--- config.mk ---
export PLATFORM = ihp-sg13g2
export DESIGN_NAME = alu_bist_ctrl
export DESIGN_NICKNAME = d
export VERILOG_FILES = /design/src/rtl/alu_bist_ctrl.sv
export SDC_FILE = /design/constraint.sdc
export NUM_CORES = 1
export LEC_CHECK = 0
export BUFFER_PORTS_ARGS = -buffer_cell sg13g2_buf_2
export CORE_ASPECT_RATIO = 1.25
export CORE_UTILIZATION = 40
export CTS_CLUSTER_DIAMETER = 100
export DETAILED_ROUTE_END_ITERATION = 8
export MAX_ROUTING_LAYER = Metal4
export SYNTH_ARGS = -nofsm -noshare
export SYNTH_HDL_FRONTEND = slang
export SYNTH_SLANG_ARGS = --single-unit
--- constraint.sdc ---
create_clock -name clk -period 3.2 [get_ports clk]
set_input_delay 0.48 -clock clk [delete_from_list [all_inputs] [get_ports clk]]
set_output_delay 0.48 -clock clk [all_outputs]
set_load 0.005 [all_outputs]
--- src/rtl/alu_bist_ctrl.sv ---
// Built-in self-test controller for param_alu: LFSR vector generator, MISR compactor
// and golden-signature compare, with a LAT-deep valid pipe for pipelined ALUs.
module alu_bist_ctrl #(
  parameter int               WIDTH       = 32,
  parameter int               OPC_W       = 4,
  parameter int               NUM_OPS     = 9,
  parameter int               FLAG_W      = 4,
  parameter int               NUM_VECTORS = 1024,
  parameter int               LAT         = 0,
  parameter logic [WIDTH-1:0] TAPS        = 32'h8020_0003,
  parameter logic [WIDTH-1:0] SEED_A      = 32'h1234_5678,
  parameter logic [WIDTH-1:0] SEED_B      = 32'h9ABC_DEF1
) (
  input  logic                               clk,
  input  logic                               rst,
  input  logic                               start,
  input  logic                               abort,
  input  logic [WIDTH-1:0]                   golden_sig,
  output logic [WIDTH-1:0]                   operand_a,
  output logic [WIDTH-1:0]                   operand_b,
  output logic [OPC_W-1:0]                   opcode,
  output logic                               signed_op,
  output logic                               vec_valid,
  input  logic [WIDTH-1:0]                   alu_result,
  input  logic [FLAG_W-1:0]                  alu_flags,
  output logic                               busy,
  output logic                               done,
  output logic                               pass,
  output logic [WIDTH-1:0]                   signature,
  output logic [$clog2(NUM_VECTORS+1)-1:0]   vec_count
);

  localparam int CNT_W = $clog2(NUM_VECTORS + 1);
  localparam int DR_W  = (LAT > 1) ? $clog2(LAT) : 1;

  typedef enum logic [2:0] {
    S_IDLE,
    S_RUN,
    S_DRAIN,
    S_CHECK,
    S_DONE
  } state_t;

  state_t             state, state_nx;
  logic [WIDTH-1:0]   lfsr_a, lfsr_b, misr;
  logic [OPC_W-1:0]   op_cnt;
  logic               sgn;
  logic [CNT_W-1:0]   vec_cnt;
  logic [DR_W-1:0]    drain_cnt;
  logic               pass_q;
  logic               start_acc;
  logic               last_vec;
  logic               run;
  logic               cap_en;

  function automatic logic [WIDTH-1:0] lfsr_step(input logic [WIDTH-1:0] s);
    return (s >> 1) ^ (s[0] ? TAPS : '0);
  endfunction

  function automatic logic [WIDTH-1:0] misr_step(input logic [WIDTH-1:0]  m,
                                                 input logic [WIDTH-1:0]  r,
                                                 input logic [FLAG_W-1:0] f);
    return lfsr_step(m) ^ r ^ WIDTH'(f);
  endfunction

  // abort outranks start, so a simultaneous pair never launches a run
  assign start_acc = start && !abort && ((state == S_IDLE) || (state == S_DONE));
  assign last_vec  = (vec_cnt == CNT_W'(NUM_VECTORS - 1));
  assign run       = (state == S_RUN);

  always_ff @(posedge clk or posedge rst) begin
    if (rst) state <= S_IDLE;
    else     state <= state_nx;
  end

  always_comb begin
    state_nx = state;
    if (abort) begin
      state_nx = S_IDLE;
    end else begin
      unique case (state)
        S_IDLE, S_DONE: if (start) state_nx = S_RUN;
        S_RUN:          if (last_vec) state_nx = (LAT > 0) ? S_DRAIN : S_CHECK;
        S_DRAIN:        if (drain_cnt == DR_W'(LAT - 1)) state_nx = S_CHECK;
        S_CHECK:        state_nx = S_DONE;
        default:        state_nx = S_IDLE;
      endcase
    end
  end

  always_comb begin
    vec_valid = run;
    operand_a = run ? lfsr_a : '0;
    operand_b = run ? lfsr_b : '0;
    opcode    = run ? op_cnt : '0;
    signed_op = run ? sgn : 1'b0;
    busy      = (state == S_RUN) || (state == S_DRAIN) || (state == S_CHECK);
    done      = (state == S_DONE);
    pass      = pass_q;
    signature = misr;
    vec_count = vec_cnt;
  end

  // Stage p0: vector generation, one operand pair per RUN cycle
  always_ff @(posedge clk or posedge rst) begin
    if (rst) begin
      lfsr_a  <= SEED_A;
      lfsr_b  <= SEED_B;
      op_cnt  <= '0;
      sgn     <= 1'b0;
      vec_cnt <= '0;
    end else if (start_acc) begin
      lfsr_a  <= SEED_A;
      lfsr_b  <= SEED_B;
      op_cnt  <= '0;
      sgn     <= 1'b0;
      vec_cnt <= '0;
    end else if (run) begin
      lfsr_a  <= lfsr_step(lfsr_a);
      lfsr_b  <= lfsr_step(lfsr_b);
      vec_cnt <= vec_cnt + 1'b1;
      if (op_cnt == OPC_W'(NUM_OPS - 1)) begin
        op_cnt <= '0;
        sgn    <= ~sgn;
      end else begin
        op_cnt <= op_cnt + 1'b1;
      end
    end
  end

  always_ff @(posedge clk or posedge rst) begin
    if (rst)                    drain_cnt <= '0;
    else if (state == S_DRAIN)  drain_cnt <= drain_cnt + 1'b1;
    else                        drain_cnt <= '0;
  end

  // Stage p1..pLAT: valid delayed to line up with the ALU result
  generate
    if (LAT == 0) begin : g_comb_cap
      assign cap_en = vec_valid && !abort;
    end else begin : g_pipe_cap
      logic [LAT-1:0] vld_p;
      always_ff @(posedge clk or posedge rst) begin
        if (rst || abort) begin
          vld_p <= '0;
        end else begin
          vld_p[0] <= vec_valid;
          for (int i = 1; i < LAT; i++) vld_p[i] <= vld_p[i-1];
        end
      end
      assign cap_en = vld_p[LAT-1] && !abort;
    end
  endgenerate

  // Capture stage: fold result and flags into the signature
  always_ff @(posedge clk or posedge rst) begin
    if (rst)            misr <= '0;
    else if (start_acc) misr <= '0;
    else if (cap_en)    misr <= misr_step(misr, alu_result, alu_flags);
  end

  always_ff @(posedge clk or posedge rst) begin
    if (rst)                    pass_q <= 1'b0;
    else if (abort || start_acc) pass_q <= 1'b0;
    else if (state == S_CHECK)  pass_q <= (misr == golden_sig);
  end

endmodule
==> metrics, run 1 <==
Syn Inst Count=610; total wire length=~24,000 µm; first-pass GRT wire length=37,270 µm; CP startpoint kind=flip-flop; worst-path maximum fanout=8; H-tree depth=5; Final Cycle Share=between 70 and 80%; setup TNS=0 ns; HPWL Detailed=19,250 µm; Metal4 Wirelength=254 µm; Reg2Reg Setup Slack=approximately 1.6 ns; Max rail drop VDD=0.008745 V; Clock Pin Slew Worst Setup and Hold Paths=roughly 0.020 ns; initial antenna violation count=0; number of synthesized register bits=~120; max_cap viols=0; wire per inst=~27 µm; Slew headroom=a little over four fifths; vias in the first global route=around 5,300; Clock Path Buffers=3; Total GRT Usage=a little under an eighth; top_reg_cell synth=dfrbpq_1; WP data arrival=between 1.5 and 2 ns; DRT antenna net count=0; starting density of the core=41.28%; P_leak=~850 nW; pin count of the biggest net entering global routing=17; Clock Latency Late Sink=between 0.3 and 0.4 ns; die area=a little under 40,000 µm²; post-cts gate resize count=0; port bufs=around 190; DR vias/cell=5.681; Clock Sinks=around 120; nets@finish=roughly 940; Mapped Area=10,670 µm²; NetSw=between 1 and 1.5 mW; synthesis warning total=1; TritonCTS Buffers=between 40 and 50; Pwr Density=between 300 and 400 nW/µm²; Final Cell Area=about 14,000 µm²; Logic pwr share=12.0%; Synth Area per Inst=17.49 µm²; most common cell after layout, fill and taps aside=buf_2; Clk pwr share=between 30 and 40%; CORE AREA=around 26,000 µm²; crit path capture type=output pin; Tmin final=roughly 2.3 ns; Yosys cell types=31; fin. max-slew vios=0; final setup fails=0; CTS Hold Buffers Added=0; die height=roughly 220 µm; failing checks=max-fanout violations; post-synthesis sequential area ratio=between 50% and 60%; total global routing overflow=0; Via Count=around 5,000; Post-CTS Setup Bufs=0; RSZ-0062 raised after global routing=false; Least-Margin Pin Slew=0.3877 ns; commonest non-fill, non-tap cells in the layout=buf_2 (187), dfrbpq_1 (117), nor2_1 (101), nand2_1 (74), buf_1 (64); worst min path class=input pin to flip-flop; drt first pass iters=4; Root Driver=buf_8; run status=finished with violations; final worst slack=~0.9 ns; CTS tree=built; DP Worst Slack=between 1 and 1.5 ns; Inserted Diodes=0; WS Path Type=flip-flop to output pin; Tapcells=0; Routability Congestion=about 0.75; Worst Skew=~0.0042 ns; Data required, critical path=between 2 and 3 ns; Metal2 wire length=approximately 12,000 µm; I/O pins=188; Net Sw Frac=between 20% and 30%; max-fanout violation count=1; initial DRC count=about 230; Peak Freq=438.3 MHz; # DRC=0; sequential power share=between 40% and 50%; P_int=4.183 mW; instance area after placement=12,270 µm²; Syn Nets=about 700; share of cells above drive strength 1=roughly 28%; routed length on Metal3=about 12,000 µm; area delta synth->final=29.68%; die width=around 180 µm; Rows=47; Hold Violations, Final=0
-- logic make-up after synthesis --
group | Yosys count | synth area share (%)
AO/OA/AOI/OAI | 90 | 7.688
buffers and inverters | 44 | 5.511
AND/OR/NAND/NOR | 268 | 20.65
multiplexers | 1 | 0.1701
flip-flops | 117 | 53.73
XOR/XNOR | 90 | 12.25
-- path summary, 6_finish.rpt --
kind | from | endpoint | depth (start not counted)
max in group asynchronous | rst | vec_count[4]$_DFFE_PP0P_ | 5
min in group asynchronous | rst | signature[11]$_DFFE_PP0P_ | 3
min reg2reg | lfsr_b[1]$_DFFE_PP0P_ | lfsr_b[1]$_DFFE_PP0P_ | 2
max | state[1]$_DFFE_PP0P_ | operand_a[9] | 8
max reg2reg | state[1]$_DFFE_PP0P_ | lfsr_a[8]$_DFFE_PP0P_ | 9
min | abort | state[2]$_DFFE_PP0P_ | 2
-- worst max-delay path, stage by stage, from the launching register on --
cell and delay [ns]:
dfrbpq_1 0.21, nand2b_2 0.14, or2_1 0.18, buf_1 0.19
buf_1 0.17, buf_1 0.19, buf_1 0.19, nor2_1 0.07
buf_2 0.09
-- power groups by stage --
| stage | sequential (mW) | combinational (mW) | clock (mW) |
|---|---|---|---|
| detailed placement | 2.58 | 0.636 | 0 |
| floorplan | 2.51 | 0.417 | 0 |
| global placement | 2.57 | 0.620 | 0 |
| finish | 2.57 | 0.633 | 2.07 |
| CTS | 2.57 | 0.637 | 2.09 |
| global route | 2.60 | 0.704 | 2.17 |
-- synth_stat cells, types with 3 or more instances --
| master | number | share of area, % |
|---|---|---|
| nor4_1 | 7 | 0.71 |
| o21ai_1 | 38 | 3.2 |
| nand2_1 | 74 | 5.0 |
| and2_1 | 38 | 3.2 |
| buf_1 | 9 | 0.61 |
| nand4_1 | 8 | 0.82 |
| buf_4 | 12 | 1.6 |
| a21oi_1 | 51 | 4.3 |
| dfrbpq_1 | 117 | 54 |
| nor2_1 | 101 | 6.9 |
| and3_1 | 3 | 0.36 |
| xnor2_1 | 61 | 8.3 |
| nand3b_1 | 3 | 0.36 |
| buf_2 | 12 | 1.0 |
| nor2_2 | 3 | 0.31 |
| xor2_1 | 29 | 3.9 |
| nor3_1 | 14 | 1.2 |
| nand3_1 | 8 | 0.68 |
| buf_8 | 7 | 1.5 |
-- flip-flops by register name (all words and copies together) (netlist names) --
register and count:
drain_cnt 1, lfsr_a 32, lfsr_b 32, op_cnt 4, pass 1, sgn 1
signature 32, state 3, vec_count 11
-- per-stage QoR --
stage | std cells | hold slack, ns | power (mW) | util, %
global placement | 820 | 0.2793 | 3.188 | 47.48
detailed placement | 820 | 0.2872 | 3.214 | 47.48
global route | 880 | 0.2781 | 5.470 | 53.54
finish | 880 | 0.2880 | 5.266 | 53.54
CTS | 880 | 0.2771 | 5.296 | 53.54
floorplan | 610 | 0.2657 | 2.928 | -
-- cell type report --
cell class | instances | area (µm²)
clock buffer | 49 | 1504
inverter | 3 | 29.03
timing repair buffer | 251 | 2161
clock inverter | 11 | 59.88
sequential | 117 | 5732
multi-input combinational | 449 | 4347
fill | 1449 | 12010
-- metal layers --
layer	up-vias	part of all wire, %	track usage, %
Metal2	2326	51	19.86
Metal4	0	1.1	0
Metal5	-	0	-
Metal3	54	48	13.67
Metal1	2619	-	-
Note: power is estimated with default switching activity, not from simulation.
==> run 2: changes to the inputs <==
==> constraint.sdc (replaced) <==
create_clock -name clk -period 2.2 [get_ports clk]
set_input_delay 0.33 -clock clk [delete_from_list [all_inputs] [get_ports clk]]
set_output_delay 0.33 -clock clk [all_outputs]
set_load 0.005 [all_outputs]
==> run 2 against run 1 <==
The flow still finishes with violations (max-fanout violations). Clock skew shrank 0.00053 ns. Core utilization rose by 0.20 points. Count of clock-buffer cells in the layout did not move. Critical path depth fell by 1. Largest power group unchanged. Register-to-register slack got worse by 0.91 ns. Clock power is 45% higher. First-iteration DRC count decreased by 11%. Flip-flop and latch count stayed put. Critical path type unchanged. Cell count increased by 0.68%. Cell area is 0.37% higher. Die area unchanged.
==> metrics, run 2 (synthesized netlist as in run 1, its figures left out) <==
run status=finished with violations; failing checks=max-fanout violations; buffers plus inverters on the worst setup path=4; die height=roughly 220 µm; Clock Sinks=approximately 120; total wire length=between 20,000 and 25,000 µm; Hold Violations, Final=0; Data required, critical path=between 1.5 and 2 ns; die area=slightly below 40,000 µm²; Tmin final=1.993 ns; worst-path maximum fanout=8; final worst slack=0.2071 ns; Logic pwr share=between 10% and 20%; cell family with most CP delay=buffers and inverters; drt first pass iters=4; max_cap viols=0; fin. max-slew vios=0; CTS tree=built; Inserted Diodes=0; Worst Skew=around 0.0037 ns; WP data arrival=1.66 ns; area delta synth->final=30.16%; Total GRT Usage=between 10% and 20%; Post-CTS Setup Bufs=0; P_int=~6.1 mW; initial antenna violation count=0; CTS Hold Buffers Added=0; most common cell after layout, fill and taps aside=buf_2; DRT antenna net count=0; H-tree depth=5; Reg2Reg Setup Slack=around 0.70 ns; CP startpoint kind=flip-flop; nets@finish=roughly 950; crit path capture type=output pin; Net Sw Frac=between 20% and 30%; first-pass GRT wire length=~37,000 µm; CORE AREA=roughly 26,000 µm²; final hold slack=about 0.14 ns; DR vias/cell=between 5 and 6; Rows=47; dpl cells=between 800 and 900; Crit path largest cell delay=0.26 ns; sequential power share=about half; Slowest-stage cell, CP=or2_1; I/O pins=~190; total global routing overflow=0; Clock Pin Slew Worst Setup and Hold Paths=about 0.02 ns; vias in the first global route=~5,500; max-fanout violation count=1; Least-Margin Pin Slew=around 0.44 ns; die width=roughly 180 µm; WS Path Type=flip-flop to output pin; port bufs=187; Peak Freq=between 500 and 600 MHz; Clock Latency Late Sink=~0.36 ns; setup TNS=0 ns; post-cts gate resize count=0; NetSw=about 1.6 mW; # DRC=0; DP Worst Slack=about 0.54 ns; Via Count=roughly 5,000; wire per inst=around 27 µm; pin count of the biggest net entering global routing=17; starting density of the core=between 40% and 50%; HPWL Detailed=between 15,000 and 20,000 µm; Final Cycle Share=90.59%; Finished Layout Cells=886; Clock Path Buffers=3; RSZ-0062 raised after global routing=false; share of cells above drive strength 1=~28%; Clk pwr share=around two fifths; commonest non-fill, non-tap cells in the layout=buf_2 (190), dfrbpq_1 (117), nor2_1 (101), nand2_1 (74), buf_1 (67); worst min path class=input pin to flip-flop; Pwr Density=550.8 nW/µm²; CP cell instances=nand2b_2 > or2_1 > buf_1 > buf_1 > buf_1 > nor2_1 > buf_2; Slew headroom=roughly 82%; Max rail drop VDD=between 0.006 and 0.007 V; Tapcells=0; most frequent CP cell=buf_1; Routability Congestion=0.7455; P_leak=849.6 nW; TritonCTS Buffers=around 50; initial DRC count=about 200; final setup fails=0; Root Driver=buf_8
run 2: changes by cell type in the layout (fill, tap and decap cells not counted):
cell and change:
inv_2 +1, inv_1 -1, buf_1 +3, buf_2 +3
run 2: routing by layer:
| metal | vias to the layer above | GRT usage [%] | wire [µm] |
|---|---|---|---|
| Metal1 | 2631 | - | - |
| Metal2 | 2316 | 19.86 | 12420 |
| Metal3 | 47 | 13.42 | 11330 |
| Metal4 | 0 | 0 | 242 |
| Metal5 | - | - | 0 |
run 2: area by class of cell:
cell class	count	area (µm²)
clock buffer	49	1504
fill	1425	11960
multi-input combinational	449	4347
timing repair buffer	257	2210
sequential	117	5732
clock inverter	11	59.88
inverter	3	30.84
run 2: metrics by stage:
stage               power (mW)  utilization [%]  area [µm²]
detailed placement       4.679            47.68       12320
global route             7.951            53.73       13880
global placement         4.643            47.68       12320
CTS                      7.694            53.73       13880
finish                   7.647            53.73       13880
floorplan                4.248                -       10670
run 2: path summary, 6_finish.rpt:
kind                       cells after the start                   endpoint                 start
setup reg to reg                               8      op_cnt[3]$_DFFE_PP0P_  state[1]$_DFFE_PP0P_
hold / removal                                 2       state[0]$_DFFE_PP0P_                 abort
min in group asynchronous                      3   signature[5]$_DFFE_PP0P_                   rst
max in group asynchronous                      5  vec_count[10]$_DFFE_PP0P_                   rst
setup / recovery                               7               operand_b[4]  state[1]$_DFFE_PP0P_
hold reg to reg                                2           pass$_DFFE_PP0P_      pass$_DFFE_PP0P_
run 2: power groups by stage:
stage / clock (mW) / sequential (mW) / combinational [mW]
after floorplan: 0 / 3.64 / 0.606
after global placement: 0 / 3.74 / 0.907
final: 3.00 / 3.72 / 0.927
after global routing: 3.14 / 3.77 / 1.04
after detailed placement: 0 / 3.75 / 0.932
after CTS: 3.03 / 3.73 / 0.936
==> run 3: changes to the inputs <==
==> constraint.sdc (replaced) <==
create_clock -name clk -period 2.5 [get_ports clk]
set_input_delay 0.375 -clock clk [delete_from_list [all_inputs] [get_ports clk]]
set_output_delay 0.375 -clock clk [all_outputs]
set_load 0.005 [all_outputs]
==> run 3 against run 2 <==
The run still ends with max-fanout violations unresolved. Clock skew grew 0.0034 ns. Worst hold slack gained 0.035 ns. Sequential power fell by 12%. Cell area down 0.22%. Die area did not move. Count of clock-buffer cells in the layout stayed put. Cell count decreased by 0.45%. Global-route usage increased by 0.27 points. Core utilization down 0.12 points. Worst setup slack better by 0.21 ns. Total power is 12% lower. First-iteration DRC count rose by 33%. Highest routed layer unchanged.
==> metrics, run 3 (synthesized netlist as in run 1, its figures left out) <==
commonest non-fill, non-tap cells in the layout=buf_2 (189), dfrbpq_1 (117), nor2_1 (101), nand2_1 (74), buf_1 (64); die height=217.6 µm; Max rail drop VDD=about 0.0063 V; Routability Congestion=approximately 0.75; WS Path Type=flip-flop to output pin; die width=181.1 µm; total wire length=24,390 µm; # DRC=0; HPWL Detailed=~20,000 µm; nets@finish=about 950; area delta synth->final=29.87%; fin. max-slew vios=0; Clock Latency Late Sink=between 0.3 and 0.4 ns; CTS Hold Buffers Added=0; Finished Layout Cells=a little under 900; CTS tree=built; CP startpoint kind=flip-flop; wire per inst=around 28 µm; final setup fails=0; Root Driver=buf_8; setup TNS=0 ns; Clock Sinks=117; worst min path class=input pin to flip-flop; Slew headroom=approximately 76%; CORE AREA=between 20,000 and 30,000 µm²; Least-Margin Pin Slew=a little under 0.6 ns; Clock Path Buffers=3; dpl cells=between 800 and 900; Tmin final=2.081 ns; Peak Freq=approximately 480 MHz; WP data arrival=between 1.5 and 2 ns; most common cell after layout, fill and taps aside=buf_2; DR vias/cell=~5.7; share of cells above drive strength 1=27.89%; first-pass GRT wire length=approximately 38,000 µm; starting density of the core=between 40% and 50%; Clock Pin Slew Worst Setup and Hold Paths=around 0.02 ns; Worst Skew=about 0.0071 ns; initial DRC count=~270; worst-path maximum fanout=8; failing checks=max-fanout violations; max-fanout violation count=1; initial antenna violation count=0; Rows=between 40 and 50; die area=39,390 µm²; drt first pass iters=4; Tapcells=0; H-tree depth=5; Util after Layout=between 50% and 60%; I/O pins=188; run status=finished with violations; port bufs=between 150 and 200; total global routing overflow=0; post-cts gate resize count=0; RSZ-0062 raised after global routing=false; max_cap viols=0; crit path capture type=output pin; TritonCTS Buffers=49; pin count of the biggest net entering global routing=17; Via Count=about 5,000; DRT antenna net count=0; Data required, critical path=roughly 2.1 ns; Fillers=about 1,400; Final Cycle Share=83.25%; Post-CTS Setup Bufs=0; Total GRT Usage=about 12%; vias in the first global route=around 5,400; Hold Violations, Final=0; Pwr Density=486.9 nW/µm²; P_leak=~860 nW; Inserted Diodes=0
[run 3: power breakdown]
part           switching, mW  total (mW)  internal, mW
registers              0.252        3.29          3.03
clock network          0.742        2.65          1.91
logic                  0.395       0.811         0.416
[run 3: final cells by class]
class                           instances  area, µm²  area share (%)
Clock inverter                         11      59.88          0.4322
Clock buffer                           49       1504           10.86
Inverter                                3      30.84          0.2227
Timing Repair Buffer                  253       2179           15.73
Multi-Input combinational cell        449       4347           31.38
Sequential cell                       117       5732           41.38
[run 3: through the flow]
step	power (mW)	hold WS, ns	instance area (µm²)	setup WS [ns]
after floorplan	3.739	0.2657	10670	0.8914
after global placement	4.092	0.2783	12290	0.7109
after detailed placement	4.119	0.2906	12290	0.6482
after CTS	6.788	0.1557	13850	0.4042
after global routing	7.013	0.1581	13850	0.2628
final	6.745	0.1728	13850	0.4187
[run 3: critical path: stages (launching register included)]
cell	delay, ns
dfrbpq_1	0.21
nand2b_2	0.17
or2_1	0.25
buf_1	0.16
buf_1	0.15
buf_1	0.17
nor2_1	0.11
buf_2	0.11
[run 3: per-layer routing]
metal / track usage, % / vias up / wire [µm]
Metal1: - / 2618 / -
Metal2: 20.06 / 2339 / 12500
Metal3: 13.88 / 50 / 11600
Metal4: 0.1244 / 0 / 283
Metal5: - / - / 0
[run 3: path summary, 6_finish.rpt]
path / start / end / slack [ns] / depth (start not counted)
setup / recovery: state[1]$_DFFE_PP0P_ / operand_a[9] / 0.42 / 7
hold / removal: abort / state[0]$_DFFE_PP0P_ / 0.17 / 2
setup reg to reg: state[0]$_DFFE_PP0P_ / signature[3]$_DFFE_PP0P_ / 0.89 / 6
hold reg to reg: lfsr_b[1]$_DFFE_PP0P_ / lfsr_b[1]$_DFFE_PP0P_ / 0.30 / 2
max in group asynchronous: rst / op_cnt[1]$_DFFE_PP0P_ / 1.54 / 5
min in group asynchronous: rst / lfsr_a[18]$_DFFE_PP1P_ / 0.27 / 2
